===== src/rtl/collision_detector.sv =====
// collision_detector: accumulates per-frame sprite overlaps (torpedo/asteroid/ship) and reports hits and score.
// Latency: pixel -> accumulator 2 cycles; hit pulses and score update are visible 2 cycles after vsync.
// Backpressure: none; one pixel is consumed every clock and outputs are frame-synchronous pulses.
module collision_detector #(
  parameter int TORPEDOS     = 2,
  parameter int ASTEROIDS    = 8,
  parameter int GRACE_FRAMES = 120,
  parameter int SCORE_W      = 16
) (
  input  logic                 i_clk,
  input  logic                 i_reset,
  input  logic                 i_vsync,
  input  logic                 i_pxl_valid,
  input  logic                 i_ship_draw,
  input  logic [TORPEDOS-1:0]  i_torpedo_draw,
  input  logic [TORPEDOS-1:0]  i_torpedo_live,
  input  logic [ASTEROIDS-1:0] i_asteroid_draw,
  output logic [TORPEDOS-1:0]  o_torpedo_hit,
  output logic [ASTEROIDS-1:0] o_asteroid_hit,
  output logic                 o_ship_hit,
  output logic                 o_ship_invuln,
  output logic [SCORE_W-1:0]   o_score
);

  localparam int CNT_W = $clog2(ASTEROIDS + 1);
  localparam int GR_W  = $clog2(GRACE_FRAMES + 1);
  localparam int SUM_W = SCORE_W + CNT_W;

  typedef enum logic {S_SYNC = 1'b0, S_RUN = 1'b1} state_t;

  state_t               r_state;
  state_t               w_state_nxt;
  logic                 w_run;

  logic [TORPEDOS-1:0]  r_d_torp;
  logic [ASTEROIDS-1:0] r_d_ast;
  logic                 r_d_ship;
  logic                 r_commit;

  logic [TORPEDOS-1:0]  r_th_acc;
  logic [ASTEROIDS-1:0] r_ah_acc;
  logic                 r_sh_acc;
  logic [GR_W-1:0]      r_grace;

  logic [TORPEDOS-1:0]  w_th;
  logic [TORPEDOS-1:0]  w_th_frame;
  logic [ASTEROIDS-1:0] w_ah;
  logic [ASTEROIDS-1:0] w_ah_frame;
  logic                 w_sh;
  logic                 w_sh_frame;
  logic                 w_ship_hit;
  logic [CNT_W-1:0]     w_pop;
  logic [SUM_W-1:0]     w_sum;
  logic [SCORE_W-1:0]   w_score_nxt;

  // State register: SYNC after reset until the first frame boundary is seen.
  always_ff @(posedge i_clk) begin
    if (i_reset) r_state <= S_SYNC;
    else         r_state <= w_state_nxt;
  end

  // Next state: SYNC waits for vsync; RUN is terminal until reset.
  always_comb begin
    w_state_nxt = r_state;
    w_run       = 1'b0;
    case (r_state)
      S_SYNC: if (i_vsync) w_state_nxt = S_RUN;
      S_RUN:  w_run = 1'b1;
      default: w_state_nxt = S_SYNC;
    endcase
  end

  // Stage 1: register qualified draws; pixels seen in SYNC belong to a partial frame and are dropped.
  // r_commit marks the cycle after a vsync seen in RUN, so the synchronising vsync never commits.
  always_ff @(posedge i_clk) begin
    if (i_reset) begin
      r_d_torp <= '0;
      r_d_ast  <= '0;
      r_d_ship <= 1'b0;
      r_commit <= 1'b0;
    end else begin
      r_d_torp <= i_torpedo_draw & i_torpedo_live & {TORPEDOS{i_pxl_valid & w_run}};
      r_d_ast  <= i_asteroid_draw & {ASTEROIDS{i_pxl_valid & w_run}};
      r_d_ship <= i_ship_draw & i_pxl_valid & w_run;
      r_commit <= i_vsync & w_run;
    end
  end

  // Stage 2 overlap terms; torpedo-ship and asteroid-asteroid pairs are deliberately not tested.
  assign w_th = r_d_torp & {TORPEDOS{|r_d_ast}};
  assign w_ah = r_d_ast & {ASTEROIDS{|r_d_torp}};
  assign w_sh = r_d_ship & (|r_d_ast);

  // Frame view includes the pixel still in stage 2, so the commit cycle flushes the pipeline.
  assign w_th_frame    = r_th_acc | w_th;
  assign w_ah_frame    = r_ah_acc | w_ah;
  assign w_sh_frame    = r_sh_acc | w_sh;
  assign w_ship_hit    = w_sh_frame & (r_grace == '0);
  assign o_ship_invuln = (r_grace != '0);

  // Score update: one point per distinct asteroid hit this frame, saturating at all-ones.
  always_comb begin
    w_pop = '0;
    for (int j = 0; j < ASTEROIDS; j++) begin
      w_pop = w_pop + CNT_W'(w_ah_frame[j]);
    end
    w_sum       = {{CNT_W{1'b0}}, o_score} + {{SCORE_W{1'b0}}, w_pop};
    w_score_nxt = (w_sum[SUM_W-1:SCORE_W] != '0) ? {SCORE_W{1'b1}} : w_sum[SCORE_W-1:0];
  end

  // Sticky-OR accumulation, and the per-frame commit of pulses, grace counter and score.
  always_ff @(posedge i_clk) begin
    if (i_reset) begin
      r_th_acc       <= '0;
      r_ah_acc       <= '0;
      r_sh_acc       <= 1'b0;
      o_torpedo_hit  <= '0;
      o_asteroid_hit <= '0;
      o_ship_hit     <= 1'b0;
      o_score        <= '0;
      r_grace        <= GR_W'(GRACE_FRAMES);
    end else begin
      o_torpedo_hit  <= '0;
      o_asteroid_hit <= '0;
      o_ship_hit     <= 1'b0;
      if (r_commit) begin
        o_torpedo_hit  <= w_th_frame;
        o_asteroid_hit <= w_ah_frame;
        o_ship_hit     <= w_ship_hit;
        o_score        <= w_score_nxt;
        r_th_acc       <= '0;
        r_ah_acc       <= '0;
        r_sh_acc       <= 1'b0;
        if (w_ship_hit)           r_grace <= GR_W'(GRACE_FRAMES);
        else if (r_grace != '0)   r_grace <= r_grace - GR_W'(1);
      end else if (w_run) begin
        r_th_acc <= w_th_frame;
        r_ah_acc <= w_ah_frame;
        r_sh_acc <= w_sh_frame;
      end else begin
        r_th_acc <= '0;
        r_ah_acc <= '0;
        r_sh_acc <= 1'b0;
      end
    end
  end

endmodule


===== config.mk =====
export PLATFORM = ihp-sg13g2
export DESIGN_NAME = collision_detector
export DESIGN_NICKNAME = d
export VERILOG_FILES = /design/src/rtl/collision_detector.sv
export SDC_FILE = /design/constraint.sdc
export NUM_CORES = 1
export LEC_CHECK = 0
export ABC_AREA = 1
export BUFFER_PORTS_ARGS = -buffer_cell sg13g2_buf_4
export CORE_UTILIZATION = 56
export DETAILED_ROUTE_END_ITERATION = 12
export GPL_TIMING_DRIVEN = 0
export PLACE_DENSITY = 0.81
export SYNTH_ARGS = -nofsm -noshare
export SYNTH_HDL_FRONTEND = slang
export SYNTH_SLANG_ARGS = --single-unit

===== constraint.sdc =====
create_clock -name i_clk -period 2.56 [get_ports i_clk]
set_clock_uncertainty 0.15 [all_clocks]
set_input_delay 0.128 -clock i_clk [delete_from_list [all_inputs] [get_ports i_clk]]
set_output_delay 0.128 -clock i_clk [all_outputs]
set_load 0.02 [all_outputs]

===== ihp-sg13g2_excerpts/config.mk =====
# Excerpt of ihp-sg13g2/config.mk
# A value set with ?= is a default, which the design's own settings replace.
export DONT_USE_CELLS += \
sg13g2_lgcp_1 \
sg13g2_sighold \
sg13g2_slgcp_1 \
sg13g2_dfrbp_2
export CORE_MARGIN ?= 17.5
export PLACE_DENSITY ?= 0.65
export MIN_ROUTING_LAYER    ?= Metal2
export MAX_ROUTING_LAYER    ?= Metal5

===== ihp-sg13g2_excerpts/tech.lef =====
# Excerpt of ihp-sg13g2/lef/sg13g2_tech.lef
LAYER Metal2
  TYPE ROUTING ;
  DIRECTION VERTICAL ;
  PITCH 0.48 ;
  WIDTH 0.20 ;
END Metal2
LAYER Metal3
  TYPE ROUTING ;
  DIRECTION HORIZONTAL ;
  PITCH 0.42 ;
  WIDTH 0.20 ;
END Metal3
LAYER Metal4
  TYPE ROUTING ;
  DIRECTION VERTICAL ;
  PITCH 0.48 ;
  WIDTH 0.20 ;
END Metal4
LAYER Metal5
  TYPE ROUTING ;
  DIRECTION HORIZONTAL ;
  PITCH 0.42 ;
  WIDTH 0.20 ;
END Metal5
# Excerpt of ihp-sg13g2/lef/sg13g2_stdcell.lef
SITE CoreSite
  CLASS CORE ;
  SIZE 0.48 BY 3.78 ;
END CoreSite

===== ihp-sg13g2_excerpts/setRC.tcl =====
# Excerpt of ihp-sg13g2/setRC.tcl
# Resistance in kohm and capacitance in pF, per um of wire. Final timing uses extracted values instead.
set_layer_rc -layer Metal2 -resistance 2.53519E-03 -capacitance 1.69121E-04
set_layer_rc -layer Metal3 -resistance 1.54329E-03 -capacitance 1.82832E-04
set_layer_rc -layer Metal4 -resistance 6.31424E-04 -capacitance 1.66454E-04
set_layer_rc -layer Metal5 -resistance 6.84051E-04 -capacitance 8.57431E-05
set_wire_rc -signal -resistance 2.07259E-03 -capacitance 1.73072E-04
set_wire_rc -clock -resistance 2.48603E-03 -capacitance 1.44812E-04

===== ihp-sg13g2_excerpts/cells.lib =====
/* An excerpt, not the whole library; the values are those that the flow read. It holds, for a
   selection of cell families, the type with the most instances after synthesis of run 1. Some cells
   of the worst setup path after layout of run 1 are included. Some of that path's arcs have their
   delay table, with only the index points near the path's slews and loads. Of an arc's conditions,
   only those that set its delay on the path are kept. Further tables are examples, with their first
   few index points only. Other cells, attributes and tables are omitted. */
/* ihp-sg13g2/lib/sg13g2_stdcell_typ_1p20V_25C.lib */
library (sg13g2_stdcell_typ_1p20V_25C) {
  delay_model : table_lookup;
  capacitive_load_unit (1,pf);
  leakage_power_unit : "1pW";
  time_unit : "1ns";
  voltage_unit : "1V";
  nom_temperature : 25;
  nom_voltage : 1.2;
  operating_conditions (sg13g2_stdcell_typ_1p20V_25C) {
    process : 1;
    temperature : 25;
    voltage : 1.2;
  }
  power_lut_template (POWER_7x7ds1) {
    variable_1 : input_transition_time;
    variable_2 : total_output_net_capacitance;
  }
  lu_table_template (TIMING_DELAY_7x7ds1) {
    variable_1 : input_net_transition;
    variable_2 : total_output_net_capacitance;
  }
  power_lut_template (passive_POWER_7x1ds1) {
    variable_1 : input_transition_time;
  }
  cell (sg13g2_a21oi_2) {
    area : 14.5152;
    pin (Y) {
      direction : "output";
      function : "!((A1*A2)+B1)";
      timing () {
        related_pin : "A2";
        timing_sense : negative_unate;
        timing_type : combinational;
        cell_rise (TIMING_DELAY_7x7ds1) {
          index_1 ("0.0186, 0.0966");
          index_2 ("0.001, 0.0468");
          values ( \
            "0.0509954, 0.185723", \
            "0.0785486, 0.218856" \
          );
        }
      }
    }
    pin (A1) {
      direction : "input";
      capacitance : 0.00581304;
    }
    pin (A2) {
      direction : "input";
      capacitance : 0.00608028;
    }
    pin (B1) {
      direction : "input";
      capacitance : 0.00564011;
    }
  }
  cell (sg13g2_buf_16) {
    area : 45.36;
    pin (X) {
      direction : "output";
      function : "A";
      timing () {
        related_pin : "A";
        timing_sense : positive_unate;
        timing_type : combinational;
        cell_fall (TIMING_DELAY_7x7ds1) {
          index_1 ("0.0186, 0.0966");
          index_2 ("0.001, 0.3744");
          values ( \
            "0.0631229, 0.12956", \
            "0.100157, 0.167888" \
          );
        }
      }
    }
    pin (A) {
      direction : "input";
      capacitance : 0.0170499;
    }
  }
  cell (sg13g2_dfrbpq_1) {
    area : 48.9888;
    cell_leakage_power : 510.516;
    pin (Q) {
      direction : "output";
      function : "IQ";
    }
    pin (CLK) {
      direction : "input";
      capacitance : 0.00276968;
      internal_power () {
        rise_power (passive_POWER_7x1ds1) {
          index_1 ("0.0186, 0.0966");
          values ( \
            "0.0110468, 0.0106605" \
          );
        }
      }
    }
    pin (D) {
      direction : "input";
      capacitance : 0.00141962;
    }
    pin (RESET_B) {
      direction : "input";
      capacitance : 0.00508666;
    }
    ff (IQ,IQN) {
      clear : "RESET_B'";
      clocked_on : "CLK";
      next_state : "D";
    }
  }
  cell (sg13g2_inv_1) {
    area : 5.4432;
    cell_leakage_power : 63.0032;
    pin (Y) {
      direction : "output";
      function : "!(A)";
    }
    pin (A) {
      direction : "input";
      capacitance : 0.00286745;
    }
  }
  cell (sg13g2_inv_2) {
    area : 7.2576;
    pin (Y) {
      direction : "output";
      function : "!(A)";
      timing () {
        related_pin : "A";
        timing_sense : negative_unate;
        timing_type : combinational;
        cell_rise (TIMING_DELAY_7x7ds1) {
          index_1 ("0.0186, 0.0966");
          index_2 ("0.001, 0.0468");
          values ( \
            "0.0178818, 0.0843021", \
            "0.0336635, 0.126716" \
          );
        }
      }
    }
    pin (A) {
      direction : "input";
      capacitance : 0.00567488;
    }
  }
  cell (sg13g2_nand3_1) {
    area : 9.072;
    cell_leakage_power : 87.1848;
    pin (Y) {
      direction : "output";
      function : "!(A*B*C)";
      timing () {
        related_pin : "B";
        timing_sense : negative_unate;
        timing_type : combinational;
        cell_rise (TIMING_DELAY_7x7ds1) {
          index_1 ("0.0186, 0.0966, 0.174");
          index_2 ("0.001, 0.0234, 0.039");
          values ( \
            "0.0295372, 0.0930953, 0.136422", \
            "0.057047, 0.136423, 0.18092", \
            "0.0721303, 0.171405, 0.220565" \
          );
        }
      }
      internal_power () {
        related_pin : "C";
        rise_power (POWER_7x7ds1) {
          index_1 ("0.0186, 0.0966, 0.174");
          index_2 ("0.001, 0.0234");
          values ( \
            "0.00232837, 0.00234017", \
            "0.00211818, 0.00223454", \
            "0.00217747, 0.0021787" \
          );
        }
      }
    }
    pin (A) {
      direction : "input";
      capacitance : 0.00287977;
    }
    pin (B) {
      direction : "input";
      capacitance : 0.00300949;
    }
    pin (C) {
      direction : "input";
      capacitance : 0.00297917;
    }
  }
  cell (sg13g2_nor2_1) {
    area : 7.2576;
    cell_leakage_power : 82.9235;
    pin (Y) {
      direction : "output";
      function : "!(A+B)";
    }
    pin (A) {
      direction : "input";
      capacitance : 0.00304068;
    }
    pin (B) {
      direction : "input";
      capacitance : 0.00291906;
    }
  }
  cell (sg13g2_nor2_2) {
    area : 10.8864;
    pin (Y) {
      direction : "output";
      function : "!(A+B)";
      timing () {
        related_pin : "B";
        timing_sense : negative_unate;
        timing_type : combinational;
        cell_fall (TIMING_DELAY_7x7ds1) {
          index_1 ("0.0186, 0.0966");
          index_2 ("0.001, 0.0234");
          values ( \
            "0.0197571, 0.0476104", \
            "0.0386333, 0.0870498" \
          );
        }
      }
    }
    pin (A) {
      direction : "input";
      capacitance : 0.00580332;
    }
    pin (B) {
      direction : "input";
      capacitance : 0.00560432;
    }
  }
  cell (sg13g2_xor2_1) {
    area : 14.5152;
    pin (X) {
      direction : "output";
      function : "(A^B)";
      timing () {
        related_pin : "B";
        timing_sense : positive_unate;
        timing_type : combinational;
        when : "!A";
        cell_fall (TIMING_DELAY_7x7ds1) {
          index_1 ("0.0186, 0.0966");
          index_2 ("0.001, 0.0234");
          values ( \
            "0.0809645, 0.141876", \
            "0.112178, 0.174534" \
          );
        }
      }
    }
    pin (A) {
      direction : "input";
      capacitance : 0.00574527;
    }
    pin (B) {
      direction : "input";
      capacitance : 0.00513561;
    }
  }
}

Word-level counts from Yosys, hierarchy flattened

Index checks and enable logic that the tools add are counted.

Bitwise gates (word level): 16
$mul: 0
Order comparisons: 0
Divide/modulo/power cells: 0
Shift operators: 0
Multiplexer cells: 6
Reduce and logical (&&, ||, !) cells: 9
Equal/unequal tests: 0
Add/sub/neg operators: 9

Operators by type and width:

| cell                                                               | count |
|---|---|
| 16-bit by 4-bit adder with 17-bit output                           | 1 |
| 4-bit by 1-bit adder with 4-bit output                             | 4 |
| 8-bit bitwise AND                                                  | 2 |
| 16-bit 2-to-1 mux                                                  | 1 |
| 7-bit 2-to-1 mux                                                   | 2 |
| 8-bit bitwise OR                                                   | 1 |
| 8-bit OR reduction                                                 | 1 |
| 7-bit logical NOT                                                  | 1 |
| 7-bit nonzero test                                                 | 1 |
| 7-bit by 1-bit subtractor with 7-bit output, second input constant | 1 |
| 1-bit bitwise AND                                                  | 6 |
| 2-bit bitwise AND                                                  | 3 |
| 3-bit by 1-bit adder with 4-bit output                             | 1 |
| 4-bit nonzero test                                                 | 1 |
| 2-bit OR reduction                                                 | 2 |
| 2-bit by 1-bit adder with 3-bit output                             | 1 |
| 1-bit 2-to-1 mux                                                   | 3 |
| 3-bit OR reduction                                                 | 1 |
| 1-bit by 1-bit adder with 2-bit output                             | 1 |
| 1-bit NOT                                                          | 2 |
| 2-bit bitwise OR                                                   | 1 |
| 2-bit AND reduction                                                | 1 |
| 2-bit nonzero test                                                 | 1 |
| 1-bit bitwise OR                                                   | 1 |

Word-level logic and storage cells: 53
ROM bits: 0
Latch bits: 0
Memory bits (writable): 0
Output and inout bits: 28
Memories kept: 0
Register bits after elaboration: 58
Bits of input ports: 17

Longest topological paths before layout

Gate-level depths: netlist of run 1.

Depth after elaboration: 13
Gate-level depth with buffers: 23
Gate-level depth less buffers: 23

Worst setup path before layout of run 1

No wires, ideal clock.

Kind: register to register
Start point: reg r_d_torp[1]
End point: reg o_score[10]
Setup slack: 295 ps
Cell stages (with the launch flop): 23
Buffers on the path: 1
Setup time: 128 ps
Arrival time: 1987 ps
Clock period less this slack: 2265 ps
Data required time: 2282 ps
Cells stage by stage: dfrbpq_1 inv_4 nand2_2 nand2_2 nand2_2 nand2_2 nand3_1 nand3_1 nand3_1 nand3_1 nand3_1 inv_2 nor2_2 xor2_1 o21ai_1 nand2_1 nand2_2 nand2_2 a21oi_2 nand3_1 nand2b_1 buf_4 a21oi_2

Longest elaborated chain between the ends: 13

RTL lines:

| what                                                 | line | text |
|---|---|---|
| start: declaration                                   | 35   | `logic [TORPEDOS-1:0] r_d_torp;` |
| start signal: assignment                             | 82   | `r_d_torp <= i_torpedo_draw & i_torpedo_live & {TORPEDOS{i_pxl_valid & w_run}};` |
| 2-bit OR reduction *                                 | 91   | `assign w_ah = r_d_ast & {ASTEROIDS{\|r_d_torp}};` |
| 8-bit bitwise AND *                                  | 91   |  |
| 8-bit bitwise OR *                                   | 96   | `assign w_ah_frame = r_ah_acc \| w_ah;` |
| 1-bit by 1-bit adder with 2-bit output               | 105  | `w_pop = w_pop + CNT_W'(w_ah_frame[j]);` |
| 2-bit by 1-bit adder with 3-bit output               | 105  |  |
| 3-bit by 1-bit adder with 4-bit output               | 105  |  |
| 4-bit by 1-bit adder with 4-bit output (3 in series) | 105  |  |
| 4-bit by 1-bit adder with 4-bit output *             | 105  |  |
| 16-bit by 4-bit adder with 17-bit output *           | 107  | `w_sum = {{CNT_W{1'b0}}, o_score} + {{SCORE_W{1'b0}}, w_pop};` |
| 4-bit nonzero test                                   | 108  | `w_score_nxt = (w_sum[SUM_W-1:SCORE_W] != '0) ? {SCORE_W{1'b1}} : w_sum[SCORE_W-1:0];` |
| 16-bit 2-to-1 mux *                                  | 108  |  |
| end signal: assignment                               | 130  | `o_score <= w_score_nxt;` |
| end: declaration                                     | 22   | `output logic [SCORE_W-1:0] o_score` |

Every way passes the cells marked *; elsewhere a longest branch is shown, timed or not.
A chain may end at the register's enable or synchronous reset.

Final worst setup path of run 1

Start point: reg r_d_torp[1]
End point: reg o_score[9]

Same word-level chain as after synthesis.

Cells and area after synthesis of run 1, for the excerpt's cell types

Instances and area:

| cell type                     | count | area of all instances (um2) |
|---|---|---|
| dfrbpq_1                      | 58    | 2841.4 |
| inv_1                         | 34    | 185.1 |
| nor2_1                        | 33    | 239.5 |
| nand3_1                       | 30    | 272.2 |
| a21oi_2                       | 13    | 188.7 |
| xor2_1                        | 5     | 72.6 |
| inv_2                         | 2     | 14.5 |
| nor2_2                        | 1     | 10.9 |
| types not in the excerpt (21) | 119   | 1112.2 |
| total                         | 295   | 4936.9 |

Worst setup path after layout of run 1, arc by arc

Loads are pin plus wire capacitance. Wire resistance can move a delay away from a plain table lookup.

Kind: register to register
Launch clock arrival: 0.3264 ns

Arcs:

| cell type | arc      | edges        | input wire delay (ns) | slew at the input (ns) | load (pF) | arc delay (ns) | arrival at the output (ns) |
|---|---|---|---|---|---|---|---|
| dfrbpq_2  | CLK -> Q | rise -> fall | 0.0000                | 0.0312                 | 0.0199    | 0.1984         | 0.5249 |
| inv_4     | A -> Y   | fall -> rise | 0.0004                | 0.0432                 | 0.0066    | 0.0258         | 0.5511 |
| nand2_2   | B -> Y   | rise -> fall | 0.0000                | 0.0188                 | 0.0341    | 0.1054         | 0.6565 |
| nand2_2   | B -> Y   | fall -> rise | 0.0002                | 0.1095                 | 0.0201    | 0.0875         | 0.7443 |
| nand2_2   | A -> Y   | rise -> fall | 0.0004                | 0.0668                 | 0.0173    | 0.0810         | 0.8257 |
| nand2_2   | A -> Y   | fall -> rise | 0.0002                | 0.0682                 | 0.0117    | 0.0513         | 0.8772 |
| nand3_1   | A -> Y   | rise -> fall | 0.0000                | 0.0452                 | 0.0102    | 0.1098         | 0.9870 |
| nand3_1   | B -> Y   | fall -> rise | 0.0001                | 0.1068                 | 0.0113    | 0.0967         | 1.0838 |
| buf_1     | A -> X   | rise -> rise | 0.0001                | 0.0742                 | 0.0047    | 0.0844         | 1.1683 |
| nand3_1   | B -> Y   | rise -> fall | 0.0001                | 0.0306                 | 0.0083    | 0.1016         | 1.2699 |
| nand3_1   | A -> Y   | fall -> rise | 0.0001                | 0.0954                 | 0.0082    | 0.0755         | 1.3455 |
| nand3_1   | B -> Y   | rise -> fall | 0.0001                | 0.0724                 | 0.0067    | 0.1072         | 1.4528 |
| inv_2     | A -> Y   | fall -> rise | 0.0001                | 0.0854                 | 0.0110    | 0.0508         | 1.5036 |
| nor2_2    | B -> Y   | rise -> fall | 0.0001                | 0.0401                 | 0.0056    | 0.0319         | 1.5356 |
| xor2_1    | B -> X   | fall -> fall | 0.0000                | 0.0295                 | 0.0095    | 0.1086         | 1.6442 |
| o21ai_1   | A1 -> Y  | fall -> rise | 0.0001                | 0.0830                 | 0.0078    | 0.1386         | 1.7829 |
| nand2_1   | A -> Y   | rise -> fall | 0.0001                | 0.1120                 | 0.0083    | 0.0938         | 1.8768 |
| nand2_2   | A -> Y   | fall -> rise | 0.0001                | 0.0717                 | 0.0159    | 0.0598         | 1.9366 |
| nand2_2   | A -> Y   | rise -> fall | 0.0003                | 0.0526                 | 0.0183    | 0.0782         | 2.0150 |
| a21oi_2   | A2 -> Y  | fall -> rise | 0.0003                | 0.0775                 | 0.0165    | 0.1186         | 2.1340 |
| nand3_1   | A -> Y   | rise -> fall | 0.0003                | 0.1037                 | 0.0053    | 0.0997         | 2.2339 |
| nand2b_1  | A_N -> Y | fall -> fall | 0.0000                | 0.0991                 | 0.0095    | 0.1321         | 2.3660 |
| buf_8     | A -> X   | fall -> fall | 0.0001                | 0.0740                 | 0.0224    | 0.0970         | 2.4631 |
| buf_16    | A -> X   | fall -> fall | 0.0002                | 0.0254                 | 0.0678    | 0.0780         | 2.5413 |
| a21oi_2   | A2 -> Y  | fall -> rise | 0.0010                | 0.0279                 | 0.0032    | 0.0609         | 2.6031 |

Arrival time: 2.6032 ns
Data required time: 2.6074 ns
Setup slack: 0.0043 ns

==> impl_metrics.py, run 1 <==
metrics = {
    "status": {
        "status": "finished, violations left",
        "violations": "max-fanout violations",
    },
    "synthesis": {
        "ys_types": 29,
        "ys_seq_area_frac": 0.5755,
        "synth_top_flop_cell": "dfrbpq_1",
        "yosys.cell_count.top_type": "dfrbpq_1",
        "ys_top_cells_by_count": "dfrbpq_1, inv_1, nor2_1",
        "yosys_warnings": 1,
        "yosysTopAreaCellShare": 0.5755,
        "ys_seq_elements": 58,
        "synth_top_area_cell": "dfrbpq_1",
        "netlist_instances": 295,
        "netlist_area_sq_um": 4937,
        "syn_avg_cell_area_sq_um": 16.74,
        "synth_area_leaders": "dfrbpq_1, nand3_1, a21oi_1",
    },
    "worst_setup_path": {
        "crit_arrival_ps": 2600,
        "rrSetupSlack_ps": 4,
        "path_buf_inv": 5,
        "endpoint_kind": "flop",
        "cp_cell_sequence": "inv_4 -> nand2_2 -> nand2_2 -> nand2_2 -> nand2_2 -> nand3_1 -> nand3_1 -> buf_1 -> nand3_1 -> nand3_1 -> nand3_1 -> inv_2 -> nor2_2 -> xor2_1 -> o21ai_1 -> nand2_1 -> nand2_2 -> nand2_2 -> a21oi_2 -> nand3_1 -> nand2b_1 -> buf_8 -> buf_16 -> a21oi_2",
        "max_stage_delay_ps": 200,
        "r2r_end": "o_score[9]",
        "worstSetupPathType": "reg2reg",
        "critPathTopFamily": "simple AND/OR/NAND/NOR gates",
        "reg2reg_depth": 24,
        "worstPathRequired_ps": 2610,
        "slowest_stage": "dfrbpq_2",
        "worstSetupStartpointType": "flop",
        "rr_startpoint": "r_d_torp[1]",
        "worstPathMaxFanout": 8,
    },
    "timing": {
        "post-route-min-period_ps": 2556,
        "drv_fanout": 1,
        "slew_viol_final": 0,
        "max_freq_mhz": 391.3,
        "slew_headroom": 0.8937,
        "rsz0062_at_grt": "yes",
        "tightest_slew_ps": 266.5,
        "setup_viol": 0,
        "finalHoldViolations": 0,
        "fin_crit_sh": 0.9983,
        "worst_hold_slack_ps": 118.0,
    },
    "detailed_routing": {
        "dr.pass1.iters": 4,
        "wl_per_cell_microns": 20.65,
        "wl_microns": 9642,
        "ant_nets": 0,
        "vias_per_cell": 5.270,
        "drc": 0,
        "vias": 2461,
        "drtIter0Drc": 110,
    },
    "power": {
        "irDropWorstVdd_mv": 2.344,
        "leakage_nw": 148.4,
        "report.power.total_mw": 2.055,
        "power_density_nw_per_um2": 293.8,
    },
    "clock_network": {
        "cts-buffers-inserted": 17,
        "cts.path.max_buffers": 2,
        "clock_sinks": 58,
        "cts_tree": "built",
        "h-tree-depth": 4,
        "clk_pin_slew_ps": 30,
        "worstSkewPairLatency_ps": 330,
        "clockRootBuffer": "buf_4",
    },
    "cells_and_area": {
        "area_growth_pct": 41.68,
        "antennaDiodeCount": 0,
        "finalNetCount": 480,
        "drive_gt1_frac": 0.2013,
    },
    "floorplanning": {
        "fp.dieW_microns": 128.9,
        "pin_count": 45,
        "floorplan.initialDensity": 0.5814,
        "taps": 0,
        "fp.dieArea_sq_um": 16610,
        "core_area_sq_um": 8491,
        "fp-row-count": 24,
        "die_h_microns": 128.9,
    },
    "global_route": {
        "antenna_found_initial": 0,
        "grt_pass1_wl_microns": 14600,
        "grt_pass1_vias": 2417,
        "track_usage": 0.08063,
        "grt_max_degree": 17,
        "grt.overflow.total": 0,
    },
    "placed_design": {
        "gp_congestion": 0.4759,
        "dp_hpwl_microns": 6487,
        "io_buffers": 44,
    },
    "hold_path": {
        "worstHoldPathCells": 5,
        "min_to": "r_d_ast[5]",
        "hold_class": "in2reg",
        "hp-start": "i_pxl_valid",
    },
    "job": {
        "maxCapViolCount": 0,
    },
}
[final cells by class]
type | instances | area, sq um
plain buffers | 6 | 59.88
clock buffers | 17 | 391.9
clock inverters | 6 | 32.66
fillers | 325 | 1497
inverters | 37 | 210.5
multi-input cells | 193 | 1843
flip-flops and latches | 58 | 2845
tie cells | 58 | 420.9
repair buffers | 92 | 1190
[worst reg2reg max path: stages (launching register included)]
cell      delay [ps]
dfrbpq_2         200
inv_4             30
nand2_2          110
nand2_2           90
nand2_2           80
nand2_2           50
nand3_1          110
nand3_1          100
buf_1             80
nand3_1          100
nand3_1           80
nand3_1          110
inv_2             50
nor2_2            30
xor2_1           110
o21ai_1          140
nand2_1           90
nand2_2           60
nand2_2           80
a21oi_2          120
nand3_1          100
nand2b_1         130
buf_8            100
buf_16            80
a21oi_2           60
[registers in the layout (all words and copies together) (netlist names)]
| name | cells |
|---|---|
| o_score | 16 |
| o_asteroid_hit | 8 |
| r_ah_acc | 8 |
| r_d_ast | 8 |
| r_grace | 7 |
| o_torpedo_hit | 2 |
| r_d_torp | 2 |
| r_th_acc | 2 |
| o_ship_hit | 1 |
| r_commit | 1 |
| r_d_ship | 1 |
| r_sh_acc | 1 |
| r_state | 1 |
[layout by cell type (no fill, tap or decap), types with 6 or more instances in the layout]
cell type	count
dlygate4sd3_1	18
buf_4	45
xnor2_1	6
a21oi_1	26
a21oi_2	14
nand3_1	30
buf_1	33
nand2_1	25
nor2_1	33
nor2b_1	12
tiehi	58
inv_1	40
dfrbpq_1	56
nor4_1	6
o21ai_1	8
buf_8	17
nand2_2	8
[what timing repair did]
item | CTS | global route
resized for setup | 2 | 10
setup endpoints to repair | 8 | 16
setup buffers | 6 | 17
pin swaps | 3 | 15
hold buffers | 18 | 0
endpoints found under the hold margin | 23 | 0
[power breakdown]
part	internal (mW)	total, mW	switching [mW]
clock	0.476	0.740	0.263
combinational	0.0403	0.0816	0.0413
sequential	1.23	1.23	0.00487
total	1.75	2.06	0.309
[metal layers]
layer	global-route usage	routed length (microns)	vias up	share of wire
Metal1	-	-	1300	-
Metal2	0.2088	5329	1084	0.55
Metal3	0.1237	3886	74	0.40
Metal4	0	407	3	0.042
Metal5	0	19	-	0.0020
[kinds of logic (layout without fill, tap and decap cells)]
| family | Yosys count | count (layout) | share of synthesized area |
|---|---|---|---|
| other | 1 | 58 | 0.001470 |
| AND/OR/NAND/NOR | 129 | 129 | 0.2223 |
| XOR/XNOR | 11 | 11 | 0.03234 |
| flip-flops | 58 | 58 | 0.5755 |
| buffers and inverters | 43 | 158 | 0.05292 |
| AO/OA/AOI/OAI | 53 | 53 | 0.1154 |
[worst max-delay path by stage]
| stage | start | end | slack [ps] | depth (start not counted) |
|---|---|---|---|---|
| final | r_d_torp[1] | o_score[9] | 4 | 24 |
| after global routing | r_d_torp[1] | o_score[13] | -240 | 25 |
| after CTS | r_d_torp[1] | o_score[13] | 50 | 24 |
| after detailed placement | r_d_torp[1] | o_score[13] | -240 | 23 |
| after global placement | r_d_torp[1] | o_score[13] | 30 | 22 |
| after floorplan | r_d_torp[1] | o_score[10] | 290 | 22 |
[through the flow]
step           area [sq um]    util  instances  setup slack [ps]  setup TNS [ps]
2_1_floorplan          5351       -        352             294.8               0
3_3_place_gp           5989  0.7053        396             29.42               0
3_5_place_dp           6040  0.7113        403            -237.2           -1784
4_1_cts                6809  0.8019        450             45.43               0
5_1_grt                6995  0.8237        467            -241.7           -3231
6_report               6995  0.8237        467             4.273               0
Note: power is estimated with default switching activity, not from simulation.
==> inputs of run 2 (changes only) <==
--- a/config.mk
+++ b/config.mk
@@ -5,12 +5,13 @@
 export SDC_FILE = /design/constraint.sdc
 export NUM_CORES = 1
 export LEC_CHECK = 0
-export ABC_AREA = 1
 export BUFFER_PORTS_ARGS = -buffer_cell sg13g2_buf_4
-export CORE_UTILIZATION = 56
+export CORE_UTILIZATION = 57
 export DETAILED_ROUTE_END_ITERATION = 12
 export GPL_TIMING_DRIVEN = 0
-export PLACE_DENSITY = 0.81
+export MAX_ROUTING_LAYER = Metal4
+export PLACE_DENSITY = 0.82
+export SKIP_LAST_GASP = 1
 export SYNTH_ARGS = -nofsm -noshare
 export SYNTH_HDL_FRONTEND = slang
 export SYNTH_SLANG_ARGS = --single-unit
==> run 2 against run 1 <==
Effect of this change:
- the run still ends with max-fanout violations unresolved
- non-clock buffer count shrank 6
- combinational power down 4.0%
- hold slack better by 32 ps
- sequential cell count did not move
- total power is 0.50% lower
- sequential share of layout area down 0.91 points
- wire length up 0.58%
- critical path type unchanged
- critical endpoint is now o_score[6]
- largest power group unchanged
==> impl_metrics.py, run 2 <==
metrics = {
    "floorplanning": {
        "taps": 0,
        "die_h_microns": 130.9,
        "pin_count": 45,
        "fp.dieW_microns": 130.9,
        "fp.dieArea_sq_um": 17130,
        "fp-row-count": 24,
        "floorplan.initialDensity": 0.6047,
        "core_area_sq_um": 8666,
    },
    "synthesis": {
        "netlist_instances": 312,
        "ys_seq_elements": 58,
        "yosysTopAreaCellShare": 0.5423,
        "ys_top_cells_by_count": "dfrbpq_1, nor2_1, and2_1",
        "synth_area_leaders": "dfrbpq_1, nor2_1, and2_1",
        "yosys_warnings": 1,
        "ys_types": 31,
        "synth_top_area_cell": "dfrbpq_1",
        "yosys.cell_count.top_type": "dfrbpq_1",
        "syn_avg_cell_area_sq_um": 16.79,
        "ys_seq_area_frac": 0.5423,
        "synth_top_flop_cell": "dfrbpq_1",
        "netlist_area_sq_um": 5240,
    },
    "worst_setup_path": {
        "cp_cell_sequence": "or2_1 -> buf_4 -> buf_2 -> a21oi_2 -> nor3_2 -> xnor2_1 -> xnor2_1 -> o21ai_1 -> buf_1 -> a221oi_1 -> a21oi_2 -> buf_4 -> buf_2 -> and3_2 -> a21oi_2 -> nor2b_2",
        "worstPathMaxFanout": 8,
        "r2r_end": "o_score[6]",
        "worstSetupStartpointType": "flop",
        "worstSetupPathType": "reg2reg",
        "endpoint_kind": "flop",
        "slowest_stage": "dfrbpq_2",
        "crit_top_cell": "a21oi_2",
        "crit_arrival_ps": 2460,
        "rrSetupSlack_ps": 160,
        "critPathTopFamily": "compound AO/OA/AOI/OAI gates",
        "reg2reg_depth": 16,
        "path_buf_inv": 5,
        "worstPathRequired_ps": 2610,
        "rr_startpoint": "r_d_torp[0]",
        "max_stage_delay_ps": 220,
    },
    "detailed_routing": {
        "dr.pass1.iters": 4,
        "ant_nets": 0,
        "wl_per_cell_microns": 20.46,
        "vias_per_cell": 5.492,
        "drtIter0Drc": 164,
        "vias": 2603,
        "wl_microns": 9698,
        "drc": 0,
    },
    "timing": {
        "drv_fanout": 1,
        "setup_ws_ps": 157.6,
        "max_freq_mhz": 416.3,
        "slew_viol_final": 0,
        "worst_hold_slack_ps": 149.6,
        "rsz0062_at_grt": "no",
        "finalHoldViolations": 0,
        "fin_crit_sh": 0.9384,
        "setup_viol": 0,
        "tightest_slew_ps": 294.7,
        "slew_headroom": 0.8825,
        "post-route-min-period_ps": 2402,
        "finalSetupTns_ps": 0,
    },
    "global_route": {
        "antenna_found_initial": 0,
        "track_usage": 0.1139,
        "grt.overflow.total": 0,
        "grt_pass1_wl_microns": 15770,
        "grt_max_degree": 17,
        "grt_pass1_vias": 2623,
    },
    "clock_network": {
        "clk_pin_slew_ps": 30,
        "cts.path.max_buffers": 2,
        "h-tree-depth": 4,
        "worstSkewPairLatency_ps": 330,
        "cts-buffers-inserted": 17,
        "cts_tree": "built",
        "clockRootBuffer": "buf_4",
        "clock_sinks": 58,
    },
    "placed_design": {
        "gp_congestion": 0.5943,
        "pre_cts_ws_ps": -198.9,
        "io_buffers": 43,
        "placed_cell_area_sq_um": 6343,
        "dp_hpwl_microns": 7096,
    },
    "status": {
        "violations": "max-fanout violations",
        "status": "finished, violations left",
    },
    "cells_and_area": {
        "most-common-layout-cells": "tiehi, dfrbpq_1, buf_4, nor2_1, buf_1",
        "largest_register_ffs": 16,
        "finalNetCount": 487,
        "antennaDiodeCount": 0,
        "regMostFlops": "o_score",
        "layout_commonest_cell": "tiehi",
        "area_growth_pct": 36.53,
        "drive_gt1_frac": 0.1624,
        "final_cell_area_sq_um": 7154,
    },
    "hold_path": {
        "hp-start": "r_th_acc[1]",
        "worstHoldPathCells": 2,
        "hold_class": "reg2reg",
        "min_to": "o_torpedo_hit[1]",
    },
    "power": {
        "irDropWorstVdd_mv": 2.903,
        "power_density_nw_per_um2": 285.8,
        "leakage_nw": 147.5,
    },
    "job": {
        "maxCapViolCount": 0,
    },
}
-- run 2: per-layer routing --
layer   track usage  wire length (microns)  up-vias
Metal1            -                      -     1381
Metal2       0.2143                   5265     1144
Metal3       0.1209                   4038       78
Metal4     0.004106                    393        0
Metal5            -                      0        -
-- run 2: worst max path at each step --
stage          slack [ps]        start  depth (start not counted)          end
6_report              160  r_d_torp[0]                         16   o_score[6]
5_1_grt                 4  r_d_torp[0]                         15  o_score[14]
4_1_cts                50  r_d_torp[0]                         15   o_score[6]
3_5_place_dp         -200  r_d_torp[0]                         15   o_score[6]
3_3_place_gp          120  r_d_torp[0]                         13   o_score[6]
2_1_floorplan         350  r_d_torp[0]                         13   o_score[6]
-- run 2: cell families (layout without fill, tap and decap cells) --
| kind of cell | after synthesis | after routing | share of synthesized area |
|---|---|---|---|
| DFF | 58 | 58 | 0.5423 |
| and+or+nand+nor | 154 | 154 | 0.2642 |
| xor gates and xnor gates | 11 | 11 | 0.03047 |
| muxes | 1 | 1 | 0.003463 |
| AOI/OAI and AO/OA | 59 | 59 | 0.1229 |
| buffers and inverters | 28 | 133 | 0.03532 |
| other | 1 | 58 | 0.001385 |
-- run 2: metrics by stage --
step | cells | power [mW] | util
final | 474 | 2.045 | 0.8256
after floorplan | 369 | 1.280 | -
after global placement | 412 | 1.302 | 0.7245
after CTS | 465 | 2.055 | 0.8168
after detailed placement | 421 | 1.306 | 0.7320
after global routing | 474 | 2.106 | 0.8256
-- run 2: layout make-up --
class | count | area [sq um]
clock inverter | 6 | 32.66
fill | 334 | 1511
buffer | 10 | 87.09
multi-input combinational | 225 | 2212
inverter | 18 | 97.98
sequential | 58 | 2845
clock buffer | 17 | 391.9
tie | 58 | 420.9
timing repair buffer | 82 | 1067
-- run 2: worst min-delay path, stage by stage (launching register included) --
cell and delay, ps:
dfrbpq_1 170, a21oi_1 60, nor2_1 40
-- run 2: what timing repair did --
action,4_1_cts,5_1_grt
resized for setup,1,4
pin swaps,4,7
hold buffers,17,0
setup buffers,4,9
hold endpoints to repair,14,0
setup endpoints to repair,12,12
-- run 2: report_power, final --
| group | total, mW | internal (mW) | switching, mW |
|---|---|---|---|
| Sequential | 1.23 | 1.23 | 0.00556 |
| Clock | 0.732 | 0.476 | 0.256 |
| Combinational | 0.0783 | 0.0402 | 0.0380 |
| Total | 2.05 | 1.75 | 0.299 |
